--- config.mk ---
export PLATFORM = asap7
export DESIGN_NAME = bitwise_logic_pipe
export DESIGN_NICKNAME = d
export VERILOG_FILES = /design/src/rtl/logic_pkg.sv /design/src/rtl/bitwise_logic_core.sv /design/src/rtl/bitwise_logic_pipe.sv
export SDC_FILE = /design/constraint.sdc
export NUM_CORES = 1
export LEC_CHECK = 0
export BUFFER_PORTS_ARGS = -buffer_cell BUFx3_ASAP7_75t_R
export CAP_MARGIN = 20
export CORE_MARGIN = 3
export CORE_UTILIZATION = 59
export CORNER = BC
export DETAILED_ROUTE_END_ITERATION = 10
export HOLD_SLACK_MARGIN = 2.0
export PLACE_DENSITY = 0.79
export SYNTH_ARGS = -nofsm -noshare
export SYNTH_HDL_FRONTEND = slang
export SYNTH_HIERARCHICAL = 1
export SYNTH_MINIMUM_KEEP_SIZE = 0
export SYNTH_SLANG_ARGS = --single-unit
--- constraint.sdc ---
# times in ps, capacitances in fF
create_clock -name clk -period 290 [get_ports clk]
set_input_delay 14.5 -clock clk [delete_from_list [all_inputs] [get_ports clk]]
set_output_delay 14.5 -clock clk [all_outputs]
set_load 2 [all_outputs]
--- src/rtl/logic_pkg.sv ---
// Shared definitions for the bitwise logic pipeline: operation select width
// and the eight operation encodings understood by bitwise_logic_core.
package logic_pkg;

    localparam int OP_W = 3;

    typedef logic [OP_W-1:0] op_t;

    localparam op_t OP_AND   = 3'b000;
    localparam op_t OP_OR    = 3'b001;
    localparam op_t OP_XOR   = 3'b010;
    localparam op_t OP_NOR   = 3'b011;
    localparam op_t OP_ANDN  = 3'b100;
    localparam op_t OP_RAND  = 3'b101;
    localparam op_t OP_PASSA = 3'b110;
    localparam op_t OP_PASSB = 3'b111;

endpackage

--- src/rtl/bitwise_logic_core.sv ---
// Purely combinational function unit: applies one of the eight bitwise
// operations to a and b. Holds no state so the ALU top can reuse it directly.
module bitwise_logic_core
    import logic_pkg::*;
#(
    parameter int WIDTH = 32
) (
    input  logic [WIDTH-1:0] a_i,
    input  logic [WIDTH-1:0] b_i,
    input  op_t              op_i,
    output logic [WIDTH-1:0] y_o
);

    always_comb begin
        y_o = '0;
        case (op_i)
            OP_AND:   y_o = a_i & b_i;
            OP_OR:    y_o = a_i | b_i;
            OP_XOR:   y_o = a_i ^ b_i;
            OP_NOR:   y_o = ~(a_i | b_i);
            OP_ANDN:  y_o = a_i & ~b_i;
            // Reduction result lives in bit 0 only; the upper bits stay zero.
            OP_RAND:  y_o[0] = &(a_i & b_i);
            OP_PASSA: y_o = a_i;
            OP_PASSB: y_o = b_i;
            default:  y_o = '0;
        endcase
    end

endmodule

--- src/rtl/bitwise_logic_pipe.sv ---
// Two-stage pipelined bitwise unit with valid/ready on both sides: s1 holds
// the operands, s2 holds the registered result, zero flag and op counter.
module bitwise_logic_pipe
    import logic_pkg::*;
#(
    parameter int WIDTH = 32,
    parameter int CNT_W = 16
) (
    input  logic             clk,
    input  logic             rst,
    input  logic             in_valid,
    output logic             in_ready,
    input  logic [WIDTH-1:0] in_a,
    input  logic [WIDTH-1:0] in_b,
    input  op_t              in_op,
    output logic             out_valid,
    input  logic             out_ready,
    output logic [WIDTH-1:0] out_y,
    output logic             out_zero,
    output logic [CNT_W-1:0] op_count
);

    localparam logic [CNT_W-1:0] CNT_MAX = {CNT_W{1'b1}};

    logic [WIDTH-1:0] s1A_q, s1A_d;
    logic [WIDTH-1:0] s1B_q, s1B_d;
    op_t              s1Op_q, s1Op_d;
    logic             s1Valid_q, s1Valid_d;

    logic [WIDTH-1:0] outY_q, outY_d;
    logic             outZero_q, outZero_d;
    logic             outValid_q, outValid_d;
    logic [CNT_W-1:0] opCount_q, opCount_d;

    logic             s2Load;
    logic             accept;
    logic             outFire;
    logic [WIDTH-1:0] coreY;

    bitwise_logic_core #(
        .WIDTH (WIDTH)
    ) u_core (
        .a_i  (s1A_q),
        .b_i  (s1B_q),
        .op_i (s1Op_q),
        .y_o  (coreY)
    );

    // No skid buffer: in_ready depends combinationally on out_ready via s2Load.
    always_comb begin
        s2Load   = s1Valid_q && (!outValid_q || out_ready);
        in_ready = !s1Valid_q || s2Load;
        accept   = in_valid && in_ready;
        outFire  = outValid_q && out_ready;
    end

    always_comb begin
        s1A_d     = s1A_q;
        s1B_d     = s1B_q;
        s1Op_d    = s1Op_q;
        s1Valid_d = s1Valid_q;
        if (accept) begin
            s1A_d     = in_a;
            s1B_d     = in_b;
            s1Op_d    = in_op;
            s1Valid_d = 1'b1;
        end else if (s2Load) begin
            s1Valid_d = 1'b0;
        end
    end

    // Zero flag is captured alongside the result so it can never lag it.
    always_comb begin
        outY_d     = outY_q;
        outZero_d  = outZero_q;
        outValid_d = outValid_q;
        if (s2Load) begin
            outY_d     = coreY;
            outZero_d  = (coreY == '0);
            outValid_d = 1'b1;
        end else if (outFire) begin
            outValid_d = 1'b0;
        end
    end

    always_comb begin
        opCount_d = opCount_q;
        if (outFire && (opCount_q != CNT_MAX)) begin
            opCount_d = opCount_q + 1'b1;
        end
    end

    always_ff @(posedge clk or posedge rst) begin
        if (rst) begin
            s1A_q     <= '0;
            s1B_q     <= '0;
            s1Op_q    <= OP_AND;
            s1Valid_q <= 1'b0;
        end else begin
            s1A_q     <= s1A_d;
            s1B_q     <= s1B_d;
            s1Op_q    <= s1Op_d;
            s1Valid_q <= s1Valid_d;
        end
    end

    always_ff @(posedge clk or posedge rst) begin
        if (rst) begin
            outY_q     <= '0;
            outZero_q  <= 1'b0;
            outValid_q <= 1'b0;
            opCount_q  <= '0;
        end else begin
            outY_q     <= outY_d;
            outZero_q  <= outZero_d;
            outValid_q <= outValid_d;
            opCount_q  <= opCount_d;
        end
    end

    assign out_valid = outValid_q;
    assign out_y     = outY_q;
    assign out_zero  = outZero_q;
    assign op_count  = opCount_q;

endmodule

# [After elaboration in Yosys (flattened, before gate mapping)]
# Index checks and enable logic that the tools add are counted.
[word_totals] latch_bits=0 ram_bits=0 output_inout_bits=51 romBits=0 n_memories=0 inputBits=71 register_bits=118 word_cells=42
[classes] n_mul=0 n_div=0 bitwise_logic=6 muxes=6 n_addsub=1 n_shift=0 magnitude_cmp=0 n_eq_ne=8 n_reduce_logical=13
[op_table] cell="31-bit one-hot mux with 7 select lines" n=1
[op_table] cell="32-bit bitwise AND" n=2
[op_table] cell="32-bit inverter" n=2
[op_table] cell="32-bit zero test" n=1
[op_table] cell="32-bit OR" n=1
[op_table] cell="32-bit AND reduction" n=1
[op_table] cell="32-bit XOR" n=1
[op_table] cell="16-bit by 1-bit adder with 16-bit output, second input constant" n=1
[op_table] cell="16-bit != test, second input constant" n=1
[op_table] cell="3-bit == test, second input constant" n=4
[op_table] cell="1-bit one-hot mux with 8 select lines" n=1
[op_table] cell="3-bit by 2-bit == test with 1-bit output, second input constant" n=2
[op_table] cell="1-bit logical AND" n=4
[op_table] cell="1-bit two-way mux" n=4
[op_table] cell="2-bit nonzero test" n=2
[op_table] cell="3-bit by 1-bit == test with 1-bit output, second input constant" n=1
[op_table] cell="3-bit zero test" n=1
[op_table] cell="1-bit zero test" n=2
[op_table] cell="1-bit logical OR" n=2

# [Logic depth before layout (Yosys ltp)]
# Gate-level depths: netlist (run 1).
[logic_depth] depth_word=6 mapped_depth=11 depth_no_buf=10

# [Hierarchy]
# Netlist (run 1), hierarchy kept.
[by_module_without_submodules] mod="bitwise_logic_pipe" instances=1 cells_each=536 area_per_inst_um2=78.761 seq_area_each_um2=44.731
[by_module_without_submodules] mod="bitwise_logic_core" instances=1 cells_each=377 area_per_inst_um2=37.223 seq_area_each_um2=0.000

# [Worst setup path after synthesis (run 1)]
# No wires, ideal clock.
[synth_timing] path_kind="register to register" startpoint="register s1Op_q[0]" endpoint="register outZero_q (netlist: out_zero)" stages_incl_launch_ff=11 n_path_buf=2 t_required_ps=274.9 slack_ps=25.6 arrival_ps=249.3 synth_period_minus_slack_ps=264.4 setup_ps=15.1 path_cell_list="DFFASRHQNx1 INVx1 BUFx2 BUFx2 MAJx2 AO32x1 AO21x1 OR4x1 OR5x1 OR4x1 AOI21x1"
[synth_between] elab_chain_len=3 word_cells_on_any_way=11 cone_classes="7 x eq/ne; 2 x mux; 2 x reduce/logical"
[synth_rtl] item="start, declared" line="bitwise_logic_pipe.sv:27" text="op_t s1Op_q, s1Op_d;"
[synth_rtl] item="start signal, assigned" line="bitwise_logic_pipe.sv:102" text="s1Op_q <= s1Op_d;"
[synth_rtl] item="3-bit == test (tied with other cells)" line="bitwise_logic_core.sv:16" text="case (op_i)"
[synth_rtl] item="31-bit one-hot mux with 7 select lines (*)" line="bitwise_logic_core.sv:16"
[synth_rtl] item="via coreY[22]" line="bitwise_logic_pipe.sv:38" text="logic [WIDTH-1:0] coreY;"
[synth_rtl] item="32-bit zero test (*)" line="bitwise_logic_pipe.sv:79" text="outZero_d = (coreY == '0);"
[synth_rtl] item="end signal, assigned" line="bitwise_logic_pipe.sv:115" text="outZero_q <= outZero_d;"
[synth_rtl] item="end, declared" line="bitwise_logic_pipe.sv:31" text="logic outZero_q, outZero_d;"
# Mark *: on every way through the listed nets, which the timed path passes. The rest lies on a longest branch.
# A chain may end at the register's enable or synchronous reset.

# [Final worst setup path (run 1)]
[layout_timing] startpoint="register outValid_q (netlist: out_valid)" endpoint="output port in_ready"
[layout_between] elab_chain_len=4
[layout_rtl] item="start, declared" line="bitwise_logic_pipe.sv:32" text="logic outValid_q, outValid_d;"
[layout_rtl] item="start signal, assigned" line="bitwise_logic_pipe.sv:116" text="outValid_q <= outValid_d;"
[layout_rtl] item="1-bit zero test" line="bitwise_logic_pipe.sv:51" text="s2Load = s1Valid_q && (!outValid_q || out_ready);"
[layout_rtl] item="1-bit logical OR" line="bitwise_logic_pipe.sv:51"
[layout_rtl] item="1-bit logical AND" line="bitwise_logic_pipe.sv:51"
[layout_rtl] item="1-bit logical OR" line="bitwise_logic_pipe.sv:52" text="in_ready = !s1Valid_q || s2Load;"
[layout_rtl] item="end, declared" line="bitwise_logic_pipe.sv:12" text="output logic in_ready,"
# Every way passes these cells.

==> impl_metrics.toml, run 1 <==
[clocking]
clk_latency_ps = 62
cts_setup_buffers = 0
clock-sinks = 118
cts_root_buffer = "BUFx4"
cts_buffers = 17
h-tree-depth = 4
clkTransAtPathRegs_ps = 11
tritoncts = "built"
clk_path_buf_depth = 2

[worst_setup_path]
cp_cell_sequence = "OR3x2 > BUFx6f > BUFx3"
r2r_cells = 9
crit_fanout = 69
cp_slowest_stage_delay_ps = 58
critPathSlowestCell = "DFFASRHQNx1"
critPathKind = "reg -> out"
critPathCaptureType = "output port"
worstPathRequired_ps = 276
worstSetupStartpointType = "register"
crit_arrival_ps = 274

[power]
powerDensity_mw_per_mm2 = 18640
swShare_pct = 34.97
p_leak_nw = 87.04
p_seq_share_pct = 28.1
internal_power_mw = 1.905
switching_power_mw = 1.024
vdd_drop_max_mv = 6.896
pwr-share-clk_pct = 25.0
combPwrFrac_pct = 46.9

[global_route]
first_global_vias = 9486
grt_pass1_wl_mm = 4.941
overflow = 0
grtUsageTotal_pct = 9.360
grt_max_degree = 70

[synthesis]
async_flop_share_pct = 100.0
syn-instance-count = 913
synth_area_leader_cell = "DFFASRHQNx1"
synth_top_area_share_pct = 38.57
ys_top_cells_by_area = "DFFASRHQNx1, AO21x1, OA21x2"
syn_avg_cell_area_um2 = 0.1270
ys_seq_area_share_pct = 38.57
synthesis.area_um2 = 116.0
synth_warnings = 33
yosysUniqueCellTypes = 31
ys_ff_latch = 118
yosys_most_used_dff = "DFFASRHQNx1"

[worst_hold_path]
hold_class = "in -> reg"
hold_depth = 5

[floorplan]
die_w_um = 20.02
fp.dieArea_um2 = 400.8
core_area_um2 = 192.6
ioPinCount = 122
num_rows = 51
die_y_um = 20.02
start_util_pct = 60.22

[sta]
fin_crit_sh_pct = 99.36
hold_violations = 0
max_freq_mhz = 3471
grt_setup_unrepaired = "no"
fin_skew_ps = 3.951
finalSetupTns_ps = 0
worst_pin_slew_ps = 194.2
max_slew_margin_pct = 39.33
finalSetupViolCount = 0
slew_viol_final = 0
min_period_ps = 288.1

[routing]
drt_first_iter_violations = 329
drc = 0
m4_length_um = 467
wl_m3_mm = 1.631
drt_wl_total_mm = 3.298
wire_per_inst_um = 2.177
viasPerCell = 7.122
via_count = 10790
m2_length_mm = 1.049
drtPass1Iterations = 4
postRouteAntennaNets = 0

[place]
place_congestion = 0.5554
dp_cells = 1213
detailed_place_hpwl_mm = 2.016
portBuffers = 121

[outcome]
status = "finished, final reports clean"

[cells_and_area]
final_cells = 1515
drive_gt1_share_pct = 46.71
num-nets-final = 1471
layout_commonest_cell = "BUFx2"
most-common-layout-cells = "BUFx2, INVx1, BUFx3"
n_antenna_cell = 0
area_growth_pct = 35.50

[run]
max_cap_violations = 0
==> what timing repair did <==
action / in CTS / in global routing
hold buffers: 250 / 20
endpoints found under the setup margin: 0 / 0
gates resized for setup: 0 / 0
endpoints found under the hold margin: 122 / 20
==> critical path, delay by kind of cell (launching register included) <==
kind / cells / cell delay (ps)
AND/OR/NAND/NOR: 1 / 39
flip-flops: 1 / 58
buffers and inverters: 2 / 61
==> cells by family after synthesis <==
family	Yosys count	share of synthesized area, %
AOI/OAI and AO/OA	299	25.58
DFF	118	38.57
other	1	0.03771
adders and majority gates	32	3.620
and+or+nand+nor	197	15.78
xor gates and xnor gates	44	6.172
buffers and inverters	222	10.25
==> path summary, 6_finish.rpt <==
check                                  start      endpoint  slack [ps]
worst max-delay path               out_valid      in_ready           2
worst min-delay path                in_b[27]     s1B_q[27]           4
worst max register to register     s1Op_q[0]      out_zero          13
worst min register to register  op_count[15]  op_count[15]          40
max in group asynchronous                rst     s1B_q[31]         211
min in group asynchronous                rst     s1A_q[31]          11
==> layer usage <==
| layer | global-route usage [%] | up-vias | part of all wire (%) |
|---|---|---|---|
| M7 | 0 | - | 0 |
| M6 | 0 | 0 | 0 |
| M5 | 2.851 | 0 | 4.5 |
| M4 | 3.447 | 101 | 14 |
| M3 | 18.85 | 988 | 49 |
| M2 | 20.37 | 5754 | 32 |
| M1 | - | 3947 | - |
==> cells in the mapped netlist, types with 8 or more instances <==
master / instances
AND5x1: 8
AO32x1: 32
OA21x2: 99
XNOR2x2: 37
INVx1: 159
MAJx2: 32
AO21x1: 129
BUFx2: 48
NAND2x1: 34
DFFASRHQNx1: 118
AND4x1: 15
OR3x1: 68
OR4x1: 14
BUFx3: 11
AND2x2: 34
OAI21x1: 33
==> stage by stage <==
stage / cell area (um2) / power [mW] / worst slack [ps] / hold WS (ps) / util, %
after CTS: 155.7 / 2.904 / 17.98 / 0.5214 / 80.85
after global routing: 157.2 / 3.008 / 4.695 / 1.778 / 81.60
after detailed placement: 132.2 / 2.077 / 20.42 / 26.12 / 68.66
after floorplan: 121.1 / 1.810 / 25.57 / 10.16 / -
after global placement: 132.2 / 2.066 / 24.77 / 26.20 / 68.66
final: 157.2 / 2.929 / 1.865 / 3.550 / 81.60
==> power by group through the flow <==
stage / clock network [mW] / logic [mW] / registers (mW)
CTS: 0.729 / 1.35 / 0.824
global placement: 0 / 1.23 / 0.832
global route: 0.751 / 1.43 / 0.831
finish: 0.732 / 1.37 / 0.824
detailed placement: 0 / 1.24 / 0.835
floorplan: 0 / 0.978 / 0.831
==> registers in the layout, summed over array words and instances (netlist names) <==
name       cells
out_zero       1
s1Valid_q      1
out_valid      1
op_count      16
s1A_q         32
out_y         32
s1Op_q         3
s1B_q         32
==> cell type report <==
type | instances | area [um2]
Sequential cell | 118 | 44.73
Tie cell | 118 | 5.161
Clock buffer | 23 | 4.491
Clock inverter | 9 | 0.7582
Timing Repair Buffer | 414 | 32.69
Inverter | 159 | 7.013
Tap cell | 102 | 2.974
Fill cell | 869 | 35.43
Multi-Input combinational cell | 572 | 59.34
No activity file was read; power rests on OpenSTA's default activity.
==> run 2, diff against run 1 <==
RECOVER_POWER = 100   (was unset)
==> run 2 against run 1 <==
Sequential power about the same. Global-route usage stayed put. Count of clock-buffer cells in the layout is the same. Final area down 0.67%. Cell count unchanged. Register-to-register slack lost 4 ps. Wire length grew 0.39%. Sequential cell count unchanged.
==> impl_metrics.toml, run 2 (synthesis results as in run 1) <==
[sta]
finalSetupViolCount = 0
max_slew_margin_pct = 41.20
post-route-worst-setup-slack_ps = 3.648
hold_violations = 0
fin_skew_ps = 4.277
fin_crit_sh_pct = 98.74
finalSetupTns_ps = 0
max_freq_mhz = 3492
min_period_ps = 286.4
worst_pin_slew_ps = 188.2
grt_setup_unrepaired = "no"
slew_viol_final = 0

[clocking]
h-tree-depth = 4
clk_latency_ps = 63
cts_root_buffer = "BUFx4"
cts_setup_buffers = 0
clkTransAtPathRegs_ps = 11
cts_buffers = 17
tritoncts = "built"
clk_path_buf_depth = 2
clock-sinks = 118

[place]
place_ws_ps = 20.42
place_congestion = 0.5554
detailed_place_hpwl_mm = 2.016
portBuffers = 121
dp_cells = 1213

[cells_and_area]
drive_gt1_share_pct = 46.50
most-common-layout-cells = "BUFx2, INVx1, AO21x1"
layout_commonest_cell = "BUFx2"
fill_cells = 898
final_cells = 1515
area_growth_pct = 34.59
n_antenna_cell = 0
num-nets-final = 1471

[worst_hold_path]
hold_depth = 5
hold_class = "in -> reg"

[power]
vdd_drop_max_mv = 6.876
p_leak_nw = 85.40
total_power_mw = 2.892
powerDensity_mw_per_mm2 = 18530

[routing]
postRouteAntennaNets = 0
drc = 0
via_count = 10760
viasPerCell = 7.103
wire_per_inst_um = 2.185
drt_wl_total_mm = 3.311
drt_first_iter_violations = 324
drtPass1Iterations = 5

[worst_setup_path]
worstSetupStartpointType = "register"
cp_cell_sequence = "OR3x1 > BUFx6f > BUFx3"
cp.depth = 3
r2r_cells = 5
critPathCaptureType = "output port"
crit_arrival_ps = 272
critPathKind = "reg -> out"
path_buf_inv = 2
cp_top_family = "buffers and inverters"
worstPathRequired_ps = 276
critPathSlowestCell = "DFFASRHQNx1"
cp_slowest_stage_delay_ps = 58
crit_fanout = 69

[floorplan]
ioPinCount = 122
num_rows = 51
fp.dieArea_um2 = 400.8
start_util_pct = 60.22
core_area_um2 = 192.6
die_w_um = 20.02
die_y_um = 20.02

[global_route]
overflow = 0
grtUsageTotal_pct = 9.360
grt_pass1_wl_mm = 4.941
first_global_vias = 9486
grt_max_degree = 70

[outcome]
status = "finished, final reports clean"

[run]
max_cap_violations = 0
-- run 2: layout make-up --
cell class / instances / area, um2 / area share (%)
multi-input cells: 572 / 59.27 / 37.97
inverters: 159 / 6.984 / 4.474
repair buffers: 414 / 31.74 / 20.33
clock inverters: 9 / 0.7582 / 0.4857
clock buffers: 23 / 4.491 / 2.877
flip-flops and latches: 118 / 44.73 / 28.65
well taps: 102 / 2.974 / 1.905
tie cells: 118 / 5.161 / 3.306
-- run 2: worst paths after layout --
path / from / endpoint / slack [ps]
worst min register to register: op_count[15] / op_count[15] / 40
worst max-delay path: out_valid / in_ready / 4
worst max register to register: out_valid / s1B_q[2] / 9
worst min-delay path: in_b[0] / s1B_q[0] / 4
max in group asynchronous: rst / s1A_q[26] / 144
min in group asynchronous: rst / s1A_q[19] / 28
-- run 2: metal layers --
metal / track usage, % / vias to the layer above / wire length [um]
M7: 0 / - / 0
M6: 0 / 0 / 0
M5: 2.851 / 0 / 159
M4: 3.447 / 122 / 456
M3: 18.85 / 964 / 1630
M2: 20.37 / 5729 / 1065
M1: - / 3946 / -
-- run 2: worst reg2reg max path: cells and delay by family (launching register included) --
family	cells	stage delay [ps]
buf+inv	2	75
flops	1	58
compound gates	1	37
simple gates	2	96
-- run 2: timing repair --
item / 4_1_cts / 5_1_grt
resized for setup: 0 / 0
hold buffers: 250 / 20
hold endpoints to repair: 122 / 20
setup endpoints to repair: 0 / 0
-- run 2: where the power goes --
part / internal (mW) / leakage (nW) / total [mW] / switching (mW)
Clock: 0.447 / 4.79 / 0.733 / 0.286
Combinational: 0.674 / 66.2 / 1.33 / 0.660
Sequential: 0.749 / 14.4 / 0.825 / 0.0763
Total: 1.87 / 85.4 / 2.89 / 1.02
-- run 2: metrics by stage --
step / util (%) / hold WS [ps] / area [um2]
global route: 81.06 / 1.778 / 156.1
global placement: 68.66 / 26.20 / 132.2
finish: 81.06 / 3.718 / 156.1
floorplan: - / 10.16 / 121.1
CTS: 80.85 / 0.5214 / 155.7
detailed placement: 68.66 / 26.12 / 132.2
==> run 3, diff against run 2 <==
CORE_MARGIN = unset   (was 3)
HOLD_SLACK_MARGIN = 6.0   (was 2.0)
PLACE_DENSITY = 0.81   (was 0.79)
==> run 3 against run 2 <==
The run now ends with capacitance limit, slew limit unresolved. Sequential share of layout area down 0.093 points. Hold slack improved by 5.3 ps. Global-route usage increased by 4.6 points. Final area up 0.33%. Combinational power barely moved. First-iteration DRC count down 0.31%. Total power fell by 2.1%. Sequential power up 0.5%. Wire length fell by 8.0%. Critical path type is now reg -> reg. Critical endpoint is now out_zero.
==> impl_metrics.toml, run 3 (synthesis results as in run 1) <==
[worst_hold_path]
hold_depth = 4
hold_class = "in -> reg"

[clocking]
cts_root_buffer = "BUFx4"
cts_setup_buffers = 0
tritoncts = "built"
clkTransAtPathRegs_ps = 12
clk_latency_ps = 65
cts_hold_buf = 249
clock-sinks = 118
clk_path_buf_depth = 2
cts_buffers = 17
cts_resized = 0
h-tree-depth = 4

[place]
detailed_place_hpwl_mm = 1.769
place_area_um2 = 131.9
place_congestion = 0.5727
portBuffers = 121
place_ws_ps = 17.94

[cells_and_area]
multi_input_area_um2 = 59.33
fill_cells = 814
num-nets-final = 1475
finalInstanceArea_um2 = 156.6
area_growth_pct = 35.03
layout_commonest_cell = "BUFx2"
most-common-layout-cells = "BUFx2, INVx1, AO21x1"
seq_area_um2 = 44.73
fin_util_pct = 81.32
drive_gt1_share_pct = 46.65
n_antenna_cell = 0

[worst_setup_path]
critPathCaptureType = "register"
worstSetupStartpointType = "register"
critPathKind = "reg -> reg"
r2r_cells = 9
crit_arrival_ps = 333
crit_fanout = 32
worstPathRequired_ps = 336

[floorplan]
fp.dieArea_um2 = 256.6
die_w_um = 16.02
core_area_um2 = 192.6
die_y_um = 16.02
ioPinCount = 122
num_rows = 51
start_util_pct = 60.22

[sta]
fin_skew_ps = 6.016
max_freq_mhz = 3492
slew_viol_final = 108
finalSetupViolCount = 0
worst_pin_slew_ps = 374.4
finalSetupTns_ps = 0
min_period_ps = 286.4
fin_crit_sh_pct = 98.75
max_slew_margin_pct = -17.00
grt_setup_unrepaired = "no"
post-route-worst-setup-slack_ps = 3.630
hold_violations = 0

[run]
max_cap_violations = 1

[power]
internal_power_mw = 1.784
combPwrFrac_pct = 46.6
p_leak_nw = 85.12
swShare_pct = 37.00
vdd_drop_max_mv = 6.647
pwr-share-clk_pct = 24.1
powerDensity_mw_per_mm2 = 18080
p_seq_share_pct = 29.3
switching_power_mw = 1.048

[global_route]
overflow = 0
grtUsageTotal_pct = 13.94
first_global_vias = 9590
grt_max_degree = 108
grt_pass1_wl_mm = 4.700

[routing]
drt_first_iter_violations = 323
drt_wl_total_mm = 3.045
drc = 0
wire_per_inst_um = 2.005
drtPass1Iterations = 4
postRouteAntennaNets = 0
via_count = 10650
viasPerCell = 7.014

[outcome]
violations = "capacitance limit, slew limit"
status = "finished, violations left"
## run 3: cell count changes in the layout (fill, tap and decap cells not counted), sizes merged
cell / before / now
INV: 168 / 171
BUF: 437 / 435
CKINVDC: 0 / 3
## run 3: routing by layer
layer | GRT usage (%) | up-vias | wire length [um]
M7 | 0 | - | 0
M6 | 0 | 0 | 0
M5 | 3.422 | 0 | 87
M4 | 4.325 | 102 | 399
M3 | 29.69 | 960 | 1588
M2 | 30.40 | 5639 | 970
M1 | - | 3953 | -
## run 3: stage by stage
step | power, mW | instances | hold slack [ps]
finish | 2.832 | 1519 | 9.063
global route | 2.904 | 1519 | 8.512
CTS | 2.835 | 1491 | -0.6816
detailed placement | 2.058 | 1210 | 24.13
global placement | 2.044 | 1210 | 24.07
floorplan | 1.810 | 1030 | 10.16
## run 3: cell type report
| cell class | instances | share of cell area [%] |
|---|---|---|
| clock buffer | 17 | 2.150 |
| clock inverter | 15 | 1.331 |
| inverter | 159 | 4.450 |
| multi-input combinational | 572 | 37.88 |
| sequential | 118 | 28.56 |
| tap | 102 | 1.899 |
| tie | 118 | 3.295 |
| timing repair buffer | 418 | 20.43 |
## run 3: worst paths after layout
| kind | from | endpoint | slack, ps |
|---|---|---|---|
| worst max-delay path | s1Op_q[0] | out_zero | 4 |
| worst min-delay path | in_valid | s1B_q[9] | 9 |
| worst max register to register | s1Op_q[0] | out_zero | 4 |
| worst min register to register | op_count[15] | op_count[15] | 40 |
| max in group asynchronous | rst | s1A_q[10] | 110 |
| min in group asynchronous | rst | op_count[15] | 19 |
## run 3: power groups by stage
stage	clock (mW)	sequential, mW	combinational (mW)
2_1_floorplan	0	0.831	0.978
3_3_place_gp	0	0.834	1.21
3_5_place_dp	0	0.837	1.22
4_1_cts	0.680	0.825	1.33
5_1_grt	0.703	0.836	1.36
6_report	0.682	0.829	1.32
## run 3: worst max-delay path, cell delays in order, from the launching register on
cell	delay, ps
DFFASRHQNx1	39
INVx1	16
INVx1	10
AND2x2	38
AO32x1	36
AO21x1	19
OR4x1	27
OR5x1	33
OR4x1	28
AOI21x1	9
